===== src/rtl/pv_sample_averager_if.sv =====
// Bus bundle for pv_sample_averager: sensor frame strobe in, windowed averages,
// status and FSM debug state out.
interface pv_sample_averager_if;
  // Strobe semantics: frame is sampled on the clk edge where frame_valid=1; there
  // is no backpressure, so every strobe is consumed. avg_valid is a one-cycle
  // strobe and the average outputs hold until the next strobe.
  logic [23:0] frame;
  logic        frame_valid;
  logic [7:0]  v_panel_avg;
  logic [7:0]  i_panel_avg;
  logic [7:0]  v_cap_avg;
  logic [15:0] power_avg;
  logic        avg_valid;
  logic        filled;
  logic [7:0]  err_count;
  logic        stale;
  logic        fsm_state;

  modport master (
    output frame, frame_valid,
    input  v_panel_avg, i_panel_avg, v_cap_avg, power_avg,
    input  avg_valid, filled, err_count, stale, fsm_state
  );

  modport slave (
    input  frame, frame_valid,
    output v_panel_avg, i_panel_avg, v_cap_avg, power_avg,
    output avg_valid, filled, err_count, stale, fsm_state
  );
endinterface


===== src/rtl/pv_sample_averager.sv =====
// Moving-window averager for PV panel voltage/current and cap voltage frames.
// Optional stale-data timeout is built only when PV_STALE_TIMEOUT_EN is defined.
module pv_sample_averager #(
  parameter int LOG2_DEPTH     = 2,
  parameter int TIMEOUT_CYCLES = 5000000
) (
  input logic                clk,
  input logic                rst,
  pv_sample_averager_if.slave bus
);
  localparam int DEPTH = 1 << LOG2_DEPTH;
  localparam int SW    = 8 + LOG2_DEPTH;

  if (LOG2_DEPTH < 1 || LOG2_DEPTH > 4 || TIMEOUT_CYCLES < 1) begin : g_param_check
    $error("pv_sample_averager: illegal LOG2_DEPTH or TIMEOUT_CYCLES");
  end

  typedef enum logic {FILL = 1'b0, RUN = 1'b1} state_t;
  state_t state_q, state_d;

  logic [7:0]            buf_v [DEPTH];
  logic [7:0]            buf_i [DEPTH];
  logic [7:0]            buf_c [DEPTH];
  logic [LOG2_DEPTH-1:0] wr_ptr;
  logic [SW-1:0]         sum_v, sum_i, sum_c;
  logic [7:0]            new_v, new_i, new_c;
  logic [7:0]            avg_v, avg_i, avg_c;
  logic [7:0]            avg_v_nxt, avg_i_nxt, avg_c_nxt;
  logic [15:0]           power_q, power_nxt;
  logic [7:0]            err_q;
  logic                  accept, rejected, last_fill, pend_q, valid_q;

  assign new_v = bus.frame[23:16];
  assign new_i = bus.frame[15:8];
  assign new_c = bus.frame[7:0];

  // A saturated byte means the ADC clipped or the bus idled high mid-frame.
  assign rejected  = bus.frame_valid && (new_v == 8'hFF || new_i == 8'hFF || new_c == 8'hFF);
  assign accept    = bus.frame_valid && !rejected;
  assign last_fill = (wr_ptr == {LOG2_DEPTH{1'b1}});

  assign avg_v_nxt = sum_v[SW-1:LOG2_DEPTH];
  assign avg_i_nxt = sum_i[SW-1:LOG2_DEPTH];
  assign avg_c_nxt = sum_c[SW-1:LOG2_DEPTH];
  assign power_nxt = 16'(avg_v_nxt) * 16'(avg_i_nxt);

  always_comb begin
    state_d = state_q;
    if (state_q == FILL && accept && last_fill) state_d = RUN;
  end

  always_ff @(posedge clk) begin
    if (!rst) state_q <= FILL;
    else      state_q <= state_d;
  end

  always_ff @(posedge clk) begin
    if (!rst) begin
      for (int k = 0; k < DEPTH; k++) begin
        buf_v[k] <= '0;
        buf_i[k] <= '0;
        buf_c[k] <= '0;
      end
      wr_ptr  <= '0;
      sum_v   <= '0;
      sum_i   <= '0;
      sum_c   <= '0;
      avg_v   <= '0;
      avg_i   <= '0;
      avg_c   <= '0;
      power_q <= '0;
      err_q   <= '0;
      pend_q  <= 1'b0;
      valid_q <= 1'b0;
    end else begin
      if (accept) begin
        sum_v         <= sum_v - SW'(buf_v[wr_ptr]) + SW'(new_v);
        sum_i         <= sum_i - SW'(buf_i[wr_ptr]) + SW'(new_i);
        sum_c         <= sum_c - SW'(buf_c[wr_ptr]) + SW'(new_c);
        buf_v[wr_ptr] <= new_v;
        buf_i[wr_ptr] <= new_i;
        buf_c[wr_ptr] <= new_c;
        wr_ptr        <= wr_ptr + 1'b1;
      end
      // The frame that completes the window already counts as a RUN frame.
      pend_q <= accept && (state_q == RUN || last_fill);
      if (pend_q) begin
        avg_v   <= avg_v_nxt;
        avg_i   <= avg_i_nxt;
        avg_c   <= avg_c_nxt;
        power_q <= power_nxt;
      end
      valid_q <= pend_q;
      if (rejected && err_q != 8'hFF) err_q <= err_q + 8'd1;
    end
  end

`ifdef PV_STALE_TIMEOUT_EN
  localparam int TW = $clog2(TIMEOUT_CYCLES + 1);
  logic [TW-1:0] to_cnt;

  always_ff @(posedge clk) begin
    if (!rst)                                 to_cnt <= '0;
    else if (accept)                          to_cnt <= '0;
    else if (to_cnt != TW'(TIMEOUT_CYCLES))   to_cnt <= to_cnt + 1'b1;
  end

  assign bus.stale = (to_cnt == TW'(TIMEOUT_CYCLES));
`else
  assign bus.stale = 1'b0;
`endif

  assign bus.v_panel_avg = avg_v;
  assign bus.i_panel_avg = avg_i;
  assign bus.v_cap_avg   = avg_c;
  assign bus.power_avg   = power_q;
  assign bus.avg_valid   = valid_q;
  assign bus.filled      = (state_q == RUN);
  assign bus.err_count   = err_q;
  assign bus.fsm_state   = state_q;
endmodule

===== src/flat_wrapper.sv =====
// flat-port wrapper written by rule: the top's interface ports become plain ports
module pv_sample_averager_flat 
#(
  parameter int LOG2_DEPTH     = 2,
  parameter int TIMEOUT_CYCLES = 5000000
)
  (clk, rst, bus_frame, bus_frame_valid, bus_v_panel_avg, bus_i_panel_avg, bus_v_cap_avg, bus_power_avg, bus_avg_valid, bus_filled, bus_err_count, bus_stale, bus_fsm_state);
  pv_sample_averager_if bus_i ();
  input logic clk;
  input logic rst;
  input wire logic [$bits(bus_i.frame)-1:0] bus_frame;
  input wire logic [$bits(bus_i.frame_valid)-1:0] bus_frame_valid;
  output wire logic [$bits(bus_i.v_panel_avg)-1:0] bus_v_panel_avg;
  output wire logic [$bits(bus_i.i_panel_avg)-1:0] bus_i_panel_avg;
  output wire logic [$bits(bus_i.v_cap_avg)-1:0] bus_v_cap_avg;
  output wire logic [$bits(bus_i.power_avg)-1:0] bus_power_avg;
  output wire logic [$bits(bus_i.avg_valid)-1:0] bus_avg_valid;
  output wire logic [$bits(bus_i.filled)-1:0] bus_filled;
  output wire logic [$bits(bus_i.err_count)-1:0] bus_err_count;
  output wire logic [$bits(bus_i.stale)-1:0] bus_stale;
  output wire logic [$bits(bus_i.fsm_state)-1:0] bus_fsm_state;
  assign bus_i.frame = bus_frame;
  assign bus_i.frame_valid = bus_frame_valid;
  assign bus_v_panel_avg = bus_i.v_panel_avg;
  assign bus_i_panel_avg = bus_i.i_panel_avg;
  assign bus_v_cap_avg = bus_i.v_cap_avg;
  assign bus_power_avg = bus_i.power_avg;
  assign bus_avg_valid = bus_i.avg_valid;
  assign bus_filled = bus_i.filled;
  assign bus_err_count = bus_i.err_count;
  assign bus_stale = bus_i.stale;
  assign bus_fsm_state = bus_i.fsm_state;
  pv_sample_averager #(.LOG2_DEPTH(LOG2_DEPTH), .TIMEOUT_CYCLES(TIMEOUT_CYCLES)) u_core (.clk(clk), .rst(rst), .bus(bus_i));
endmodule

===== config.mk =====
export PLATFORM = ihp-sg13g2
export DESIGN_NAME = pv_sample_averager_flat
export DESIGN_NICKNAME = d
export VERILOG_FILES = /design/src/rtl/pv_sample_averager_if.sv /design/src/rtl/pv_sample_averager.sv /design/src/flat_wrapper.sv
export SDC_FILE = /design/constraint.sdc
export NUM_CORES = 1
export LEC_CHECK = 0
export ABC_AREA = 1
export BUFFER_PORTS_ARGS = -buffer_cell sg13g2_buf_4
export CAP_MARGIN = 20
export CORE_MARGIN = 18
export CORE_UTILIZATION = 40
export CTS_BUF_LIST = sg13g2_buf_4 sg13g2_buf_8 sg13g2_buf_16
export DETAILED_ROUTE_END_ITERATION = 16
export PLACE_DENSITY = 0.61
export SYNTH_ARGS = -nofsm -noshare
export SYNTH_HDL_FRONTEND = slang
export SYNTH_SLANG_ARGS = --single-unit
export TNS_END_PERCENT = 10

===== constraint.sdc =====
create_clock -name clk -period 3 [get_ports clk]
set_clock_uncertainty 0.1 [all_clocks]
set_input_delay 0.15 -clock clk [delete_from_list [all_inputs] [get_ports clk]]
set_output_delay 0.15 -clock clk [all_outputs]
set_load 0.05 [all_outputs]

==> metrics.txt, run 1 <==
status finished, violations left; violated checks max-fanout violations; final period utilization 91.84%; Leak 1835 nW; maximum clock rate 363.0 MHz; TritonCTS clock tree built; CP cell instances buf_2 > nand2_2 > xnor2_1 > xnor2_1 > nand2_2 > nand2_2 > a21oi_1 > xnor2_1 > xor2_1 > xnor2_1 > xnor2_1 > nand2_2 > nand2_2 > nand2_2 > nand2_2 > nand2_2 > nand2_2 > nand2_2 > nand2_2 > nand3_1 > nand2_2 > nand3_1 > nand2_1 > a21oi_2; final setup fails 0; worst hold path type reg2reg; initial drt markers 509; slowest CP cell dfrbpq_1; total placed cells including tap cells 1881; Die Y 267.5 um; clock sinks 181; HPWL Detailed 33300 um; Tightest Pin Transition 0.4217 ns; pins over their fanout limit 1; routed vias/inst 5.461; Crit Path Class reg2reg; grt total ovfl 0; final WL 42040 um; Setup WS post-layout 0.2449 ns; worst path bufs/invs 1; PnR Total Power 7.906 mW; Fin. Hold Viols 0; IO Pins 79; Clk pwr share 30.6%; Total Routing Usage GR 7.738%; worst relative slew slack 83.18%; crit-path max cell delay 0.31 ns; top cell type's share of synthesized area 41.36%; P_int 5.839 mW; Seq/Total Area, Yosys 41.36%; Main synth FF type dfrbpq_1; #FFs+latches synth 181; tap cell count 0; family with the most delay on the worst path simple AND/OR/NAND/NOR gates; most instantiated library cell after synthesis nand2_1; ranking of synthesized cells by area dfrbpq_1 (41%), o21ai_1 (9.6%), nand2_1 (8.2%); cell taking the most area after synthesis dfrbpq_1; final slew viol count 0; drt first pass iters 4; Required @ worst endpoint 3.17 ns; Clock transition at path regs 0.03 ns; Worst setup SP type flop; RSZ-0062 raised after global routing yes; CP max FO 8; Detail Route Antenna Nets 0; H-tree depth 5; most frequent CP cell nand2_2; first-pass GRT wire length 67150 um; vias 10742; final hold slack 0.1877 ns; Worst Reg-to-Reg Cells 24; initial antenna violation count 1; power per cell area 306.7 mW/mm^2; gpl congestion 0.4778; pin count of the biggest net entering global routing 17; # rows 61; Synth Instances 1597; Die Area 0.07156 mm^2; die width 267.5 um; Post-Place Setup Slack 0.1770 ns; WHS Path Cells 2; Ant. Diodes 0; syn_area_per_cell 13.42 um^2; Area growth, synth to finish 20.26%; number of CTS-inserted buffers 49; Port Buffers 77; CTS Root Buffer Type buf_8; Net Sw Frac 26.12%; DRC 0; vias in the first global route 10639; Sequential Power Share 45.5%; CP Depth 24; proportion of power drawn by combinational gates 23.9%; net switching power of the design 2.065 mW; Critical Path End Type flop; Synth top cells by count nand2_1 (243), o21ai_1 (227), inv_1 (201); Distinct cells, synth 33; Clk Latency, worst-skew pair 0.38 ns; CP arrival 2.92 ns; Non-Filler Instances 1967; Synth warnings 1; nets@finish 1985; min Tclk post-route 2.755 ns; Core Region 0.05324 mm^2; fraction of layout cells with a size suffix above 1 8.795%; initial core utilization 40.27%; clk buf depth 3; Max Cap Viol 0; DR WL/cell 21.37 um; Peak VDD IR 8.034 mV; Mapped Area 0.02144 mm^2
==> stage by stage <==
| stage | setup TNS [ns] | instance area (um^2) | utilization (%) |
|---|---|---|---|
| global route | -0.01204 | 25780 | 48.43 |
| floorplan | 0 | 22750 | - |
| global placement | 0 | 23790 | 44.68 |
| CTS | 0 | 25780 | 48.42 |
| finish | 0 | 25780 | 48.43 |
| detailed placement | 0 | 23790 | 44.68 |
==> placed cells by master, fill, tap and decap left out, types with 41 or more instances in the layout <==
cell type    n
buf_4       79
nor2_1      78
buf_1      101
nand3_1    106
o21ai_1    227
inv_1      212
nor2b_1     41
a21oi_1    191
xnor2_1    113
tiehi      181
dfrbpq_1   180
nand2_1    243
==> cell families (layout without fill, tap and decap cells) <==
family	Yosys count	after routing	share of synthesized area (%)
AOI/OAI and AO/OA	428	428	18.26
and+or+nand+nor	555	555	21.16
buffers and inverters	287	477	9.403
other	2	182	0.06771
DFF	181	181	41.36
xor gates and xnor gates	144	144	9.750
==> registers in the layout, summed over array words and instances, names as in the netlist, 10 cells and up, named ones only <==
| register | cells |
|---|---|
| u_core.bus.power_avg | 16 |
| u_core.sum_c | 10 |
| u_core.sum_i | 10 |
| u_core.sum_v | 10 |
| u_core.buf_v | 32 |
| u_core.buf_c | 32 |
| u_core.buf_i | 32 |
==> metal layers <==
metal | routed length [um] | GRT usage [%]
Metal4 | 1008 | 0
Metal3 | 16750 | 11.36
Metal2 | 24290 | 20.59
Metal5 | 0 | 0
==> worst reg2reg max path: cells and delay by family (launching register included) <==
kind,cells,stage delay [ns]
buffers and inverters,1,0.19
DFF,1,0.31
xor gates and xnor gates,6,0.94
and+or+nand+nor,15,0.98
AOI/OAI and AO/OA,2,0.14
==> layout make-up <==
| class | instances | area [um^2] |
|---|---|---|
| Clock buffer | 49 | 1504 |
| Timing Repair Buffer | 213 | 2368 |
| Multi-Input combinational cell | 1127 | 10540 |
| Tie cell | 182 | 1321 |
| Clock inverter | 11 | 59.88 |
| Sequential cell | 181 | 8869 |
| Inverter | 204 | 1119 |
| Fill cell | 3236 | 27450 |
==> power groups by stage <==
stage          Clock, mW  Sequential (mW)  Combinational (mW)
5_1_grt             2.57             3.62                2.11
3_5_place_dp           0             3.63                1.86
3_3_place_gp           0             3.63                1.81
4_1_cts             2.46             3.60                1.88
6_report            2.42             3.60                1.89
2_1_floorplan          0             3.56                1.63
==> what timing repair did <==
action | CTS | global route
setup endpoints to repair | 0 | 7
endpoints found under the hold margin | 56 | 0
setup buffers | 0 | 0
hold buffers | 26 | 0
gates resized for setup | 0 | 4
==> path summary, 6_finish.rpt <==
path                      startpoint                  endpoint  slack [ns]
hold reg to reg   u_core.buf_v[0][7]        u_core.buf_v[0][7]        0.19
setup reg to reg     u_core.sum_v[2]  u_core.bus.power_avg[14]        0.24
setup / recovery     u_core.sum_v[2]  u_core.bus.power_avg[14]        0.24
hold / removal    u_core.buf_v[0][7]        u_core.buf_v[0][7]        0.19
Power figures use the tool's default switching activity.
==> inputs of run 2 (changes only) <==
==> constraint.sdc (replaced) <==
create_clock -name clk -period 3 [get_ports clk]
set_clock_uncertainty 0.1 [all_clocks]
set_input_delay 0.3 -clock clk [delete_from_list [all_inputs] [get_ports clk]]
set_output_delay 0.3 -clock clk [all_outputs]
set_load 0.05 [all_outputs]
==> run 2 against run 1 <==
Net effect:
- the flow still finishes with violations (max-fanout violations)
- first-iteration DRC count shrank 14%
- combinational power is essentially flat
- clock power is essentially flat
- register-to-register slack is essentially flat
- critical endpoint is now u_core.sum_c[8]
==> metrics.txt, run 2 (synthesized netlist as in run 1, its figures left out) <==
Tightest Pin Transition 0.4596 ns (+0.03789 ns); number of CTS-inserted buffers 49 (unchanged); status finished, violations left; Required @ worst endpoint 3.15 ns (-0.02 ns); HPWL Detailed 33420 um (+0.37%); maximum clock rate 363.8 MHz (+0.24%); Detail Route Antenna Nets 0 (unchanged); area occupied by multi-input gates 0.01054 mm^2 (unchanged); Clk Latency, worst-skew pair 0.38 ns (about the same); commonest non-fill, non-tap cells in the layout nand2_1 (243), o21ai_1 (227), inv_1 (212); CTS Root Buffer Type buf_8; final WL 41890 um (-0.37%); routed vias/inst 5.488 (+0.50%); IO Pins 79 (unchanged); Critical Path End Type flop; Util after Layout 47.96% (-0.47 points); pins over their fanout limit 1 (unchanged); vias in the first global route 10677 (+0.36%); fraction of layout cells with a size suffix above 1 9.702% (+0.91 points); final slew viol count 0 (unchanged); Worst setup SP type flop; Leak 1842 nW (+0.35%); # rows 61 (unchanged); fill cell count 3277 (+1.3%); Ant. Diodes 0 (unchanged); Area growth, synth to finish 19.09%; initial antenna violation count 1 (unchanged); final period utilization 91.62% (-0.22 points); tap cell count 0 (unchanged); clk buf depth 3 (unchanged); Max Cap Viol 0 (unchanged); DRC 0 (unchanged); H-tree depth 5 (unchanged); Clock transition at path regs 0.03 ns (about the same); DR WL/cell 21.50 um (+0.60%); nets@finish 1966 (-0.96%); gpl congestion 0.4779 (about the same); Die Y 267.5 um (unchanged); Total Routing Usage GR 7.701% (-0.037 points); CP arrival 2.90 ns (-0.02 ns); pin count of the biggest net entering global routing 17 (unchanged); Core Region 0.05324 mm^2 (unchanged); power per cell area 308.2 mW/mm^2 (+0.52%); grt total ovfl 0 (unchanged); Fin. Hold Viols 0 (unchanged); commonest non-fill, non-tap cell in the layout nand2_1; die width 267.5 um (unchanged); top flop regs u_core.buf_c (32), u_core.buf_i (32), u_core.buf_v (32); Crit Path Class reg2reg; CP max FO 6 (-2); final hold slack 0.09969 ns (-0.08805 ns); initial drt markers 438 (-14%); TritonCTS clock tree built; register area 0.008871 mm^2 (about the same); drt first pass iters 4 (unchanged); Die Area 0.07156 mm^2 (unchanged); vias 10691 (-0.47%); violated checks max-fanout violations; RSZ-0062 raised after global routing yes; initial core utilization 40.27% (unchanged); min Tclk post-route 2.749 ns (-0.006544 ns); final setup fails 0 (unchanged); clock sinks 181 (unchanged); worst relative slew slack 81.67% (-1.5 points); Peak VDD IR 5.513 mV (-31%); Port Buffers 77 (unchanged); first-pass GRT wire length 66530 um (-0.92%); worst hold path type in2reg
## run 2: power by group
| group | internal [mW] | total, mW | switching, mW |
|---|---|---|---|
| clock | 1.59 | 2.40 | 0.806 |
| sequential | 3.48 | 3.60 | 0.123 |
| combinational | 0.762 | 1.87 | 1.11 |
## run 2: final cells by class
cell class              count  area share [%]
multi-input cells        1127           41.29
repair buffers            194           8.286
tie cells                 182           5.173
clock inverters            11          0.2345
clock buffers              49           5.891
inverters                 204           4.385
flip-flops and latches    181           34.74
## run 2: per-stage QoR
stage | cell area, um^2 | power (mW) | cells | setup TNS (ns) | worst slack [ns]
after CTS | 25510 | 7.904 | 1947 | 0 | 0.2358
after floorplan | 22750 | 5.192 | 1777 | 0 | 0.6724
final | 25530 | 7.870 | 1948 | 0 | 0.2514
after global routing | 25530 | 8.264 | 1948 | -0.03232 | -0.01711
after global placement | 23930 | 5.450 | 1886 | 0 | 0.3096
after detailed placement | 23930 | 5.487 | 1886 | 0 | 0.2275
## run 2: path summary, 6_finish.rpt
check,from,end,slack [ns],cells after the start
worst min register to register,u_core.buf_i[0][4],u_core.buf_i[0][4],0.19,2
worst max register to register,flop,u_core.sum_c[8],0.25,25
worst min-delay path,bus_frame[5],u_core.buf_c[0][5],0.1,3
worst max-delay path,flop,u_core.sum_c[8],0.25,25
## run 2: repair_timing
item	CTS	global route
hold buffers	1	0
gates resized for setup	0	6
endpoints found under the hold margin	2	0
setup buffers	0	1
setup endpoints to repair	0	7
## run 2: layer usage
| layer | up-vias | wire (um) | track usage [%] |
|---|---|---|---|
| Metal4 | 0 | 1168 | 0.07782 |
| Metal1 | 5823 | - | - |
| Metal3 | 196 | 16750 | 11.49 |
| Metal5 | - | 0 | 0 |
| Metal2 | 4672 | 23960 | 20.17 |
## run 2: critical path, stage by stage, from the launching register on
cell and delay (ns):
dfrbpq_1 0.22, buf_1 0.16, buf_2 0.14, inv_1 0.04
nand2_1 0.03, nand3_1 0.11, nand2_1 0.08, xnor2_1 0.16
xnor2_1 0.17, xnor2_1 0.15, a21oi_1 0.13, o21ai_1 0.15
nand2_1 0.08, o21ai_1 0.08, nand2_1 0.08, nand2_1 0.06
nand2_1 0.06, nand2_1 0.06, nand2_1 0.05, nand2_1 0.06
nand2_1 0.08, nand2_1 0.05, nand2b_1 0.07, a21oi_1 0.11
o21ai_1 0.07, a21oi_1 0.07
==> inputs of run 3 (changes only) <==
PLACE_DENSITY = 0.65   (was 0.61)
SETUP_SLACK_MARGIN = 0.1   (was unset)
SLEW_MARGIN = 40   (was unset)
==> run 3 against run 2 <==
Net effect:
- the flow still finishes with violations (max-fanout violations)
- largest power group unchanged
- critical path type unchanged
- largest cell class unchanged
- core utilization is 0.082 points lower
- wire length rose by 0.26%
- critical endpoint is now u_core.sum_v[9]
- first-iteration DRC count rose by 11%
==> metrics.txt, run 3 (synthesized netlist as in run 1, its figures left out) <==
CP arrival 2.85 ns (-0.05 ns); maximum clock rate 372.4 MHz (+2.4%); commonest non-fill, non-tap cell in the layout nand2_1; Setup WS post-layout 0.3148 ns (+0.06337 ns); PnR Total Power 7.884 mW (+0.18%); Post-Place Setup Slack 0.1480 ns (-0.07949 ns); routed vias/inst 5.509 (+0.38%); Crit Path Class reg2reg; violated checks max-fanout violations; HPWL Detailed 33470 um (+0.13%); Max Cap Viol 0 (unchanged); initial drt markers 486 (+11%); worst relative slew slack 83.05% (+1.4 points); die width 267.5 um (unchanged); register area 0.008880 mm^2 (+0.10%); Tightest Pin Transition 0.4249 ns (-0.03463 ns); status finished, violations left; fraction of layout cells with a size suffix above 1 9.631% (-0.071 points); first-pass GRT wire length 66970 um (+0.67%); Port Buffers 77 (unchanged); DR WL/cell 21.51 um (about the same); Required @ worst endpoint 3.17 ns (+0.02 ns); tap cell count 0 (unchanged); Detail Route Antenna Nets 0 (unchanged); RSZ-0062 raised after global routing yes; Hold Path End u_core.buf_c[0][2]; worst hold path type in2reg; Total Routing Usage GR 7.799% (+0.098 points); final setup fails 0 (unchanged); Area growth, synth to finish 18.89%; grt total ovfl 0 (unchanged); Post-DP Area 0.02382 mm^2 (-0.48%); Worst R2R End u_core.sum_v[9]; nets@finish 1970 (+0.20%); Worst Hold Launch bus_frame[2]; Ant. Diodes 0 (unchanged); gpl congestion 0.4704 (-1.6%); pins over their fanout limit 1 (unchanged); vias in the first global route 10609 (-0.64%); final WL 42000 um (+0.26%); WHS Path Cells 3 (unchanged); TNS Setup 0 ns (unchanged); pin count of the biggest net entering global routing 17 (unchanged); Fin. Hold Viols 0 (unchanged); clk buf depth 3 (unchanged); area occupied by multi-input gates 0.01055 mm^2 (about the same); Worst setup SP type flop; total placed cells including tap cells 1884 (-0.11%); Die Area 0.07156 mm^2 (unchanged); Reg2Reg Setup Slack 0.31 ns (+0.06 ns); post-route cell area 0.02549 mm^2 (-0.17%); number of CTS-inserted buffers 49 (unchanged); DRC 0 (unchanged); final slew viol count 0 (unchanged); Non-Filler Instances 1952 (+0.21%); CP max FO 8 (+2); Worst Reg-to-Reg Cells 24 (-4.0%); min Tclk post-route 2.685 ns (-0.06337 ns); Peak VDD IR 9.018 mV (+64%); fill cell count 3271 (-0.18%); drt first pass iters 5 (+1); initial core utilization 40.27% (unchanged); power per cell area 309.3 mW/mm^2 (+0.35%); Leak 1848 nW (+0.35%); TritonCTS clock tree built; Critical Path End Type flop; Clock transition at path regs 0.03 ns (about the same); top flop regs u_core.buf_c (32), u_core.buf_i (32), u_core.buf_v (32); CTS Root Buffer Type buf_8; Core Region 0.05324 mm^2 (unchanged); clock sinks 181 (unchanged); initial antenna violation count 0 (-1); H-tree depth 5 (unchanged); final period utilization 89.51% (-2.1 points); vias 10754 (+0.59%); IO Pins 79 (unchanged); # rows 61 (unchanged); Post-CTS Hold Buffers 0 (-1); Die Y 267.5 um (unchanged); commonest non-fill, non-tap cells in the layout nand2_1 (243), o21ai_1 (227), inv_1 (212); Clk Latency, worst-skew pair 0.38 ns (about the same)
-- run 3: cell types whose count changed in the layout (fill, tap and decap cells not counted), sizes merged --
cell / before / now
buf: 242 / 247
dlygate4sd3: 1 / 0
-- run 3: routing by layer --
metal	GRT usage [%]	vias to the layer above	wire [um]
Metal2	19.98	4732	23010
Metal1	-	5827	-
Metal4	0.3173	0	1632
Metal3	11.81	195	17350
Metal5	0	-	0
-- run 3: layout make-up --
| class | instances | share of cell area (%) |
|---|---|---|
| timing repair buffer | 198 | 8.072 |
| multi-input combinational | 1127 | 41.38 |
| clock inverter | 11 | 0.2349 |
| sequential | 181 | 34.84 |
| inverter | 204 | 4.392 |
| tie | 182 | 5.182 |
| clock buffer | 49 | 5.901 |
-- run 3: power by group --
| part | internal, mW | switching, mW | total, mW |
|---|---|---|---|
| Clock | 1.59 | 0.805 | 2.40 |
| Combinational | 0.767 | 1.11 | 1.88 |
| Sequential | 3.48 | 0.126 | 3.61 |
| Total | 5.84 | 2.04 | 7.88 |
-- run 3: through the flow --
stage          utilization, %  hold WS, ns
2_1_floorplan               -       0.1679
4_1_cts                 47.68      0.06141
5_1_grt                 47.88      0.04501
6_report                47.88      0.09425
3_5_place_dp            44.74       0.1813
3_3_place_gp            44.73       0.1782
-- run 3: how the worst max path moves through the flow --
stage                          from                        to  cells after the start  slack (ns)
finish                         flop           u_core.sum_v[9]                     24        0.31
global route                   flop           u_core.sum_c[8]                     25        0.07
CTS                 u_core.sum_v[2]  u_core.bus.power_avg[14]                     25        0.15
detailed placement  u_core.sum_v[2]  u_core.bus.power_avg[14]                     25        0.15
global placement    u_core.sum_v[2]  u_core.bus.power_avg[14]                     24        0.24
floorplan           u_core.sum_v[3]  u_core.bus.power_avg[14]                     24        0.67
-- run 3: what timing repair did --
item / 4_1_cts / 5_1_grt
hold endpoints to repair: 0 / 0
setup endpoints to repair: 0 / 10
setup buffers: 0 / 8
gates resized for setup: 0 / 16
-- run 3: critical path: stages (launching register included) --
cell	delay [ns]
dfrbpq_2	0.21
buf_1	0.13
buf_2	0.14
a21oi_1	0.07
o21ai_1	0.05
nand2_1	0.12
nor2_1	0.16
xor2_1	0.21
a21oi_1	0.15
o21ai_1	0.16
nand2_1	0.08
o21ai_1	0.10
nand2_1	0.09
o21ai_1	0.07
nand2_1	0.07
o21ai_1	0.07
nand2_1	0.09
nand2_2	0.05
nand2_1	0.06
nand2_1	0.04
nand2b_1	0.07
nand2_1	0.05
nand3_1	0.09
o21ai_1	0.11
nor2b_1	0.04
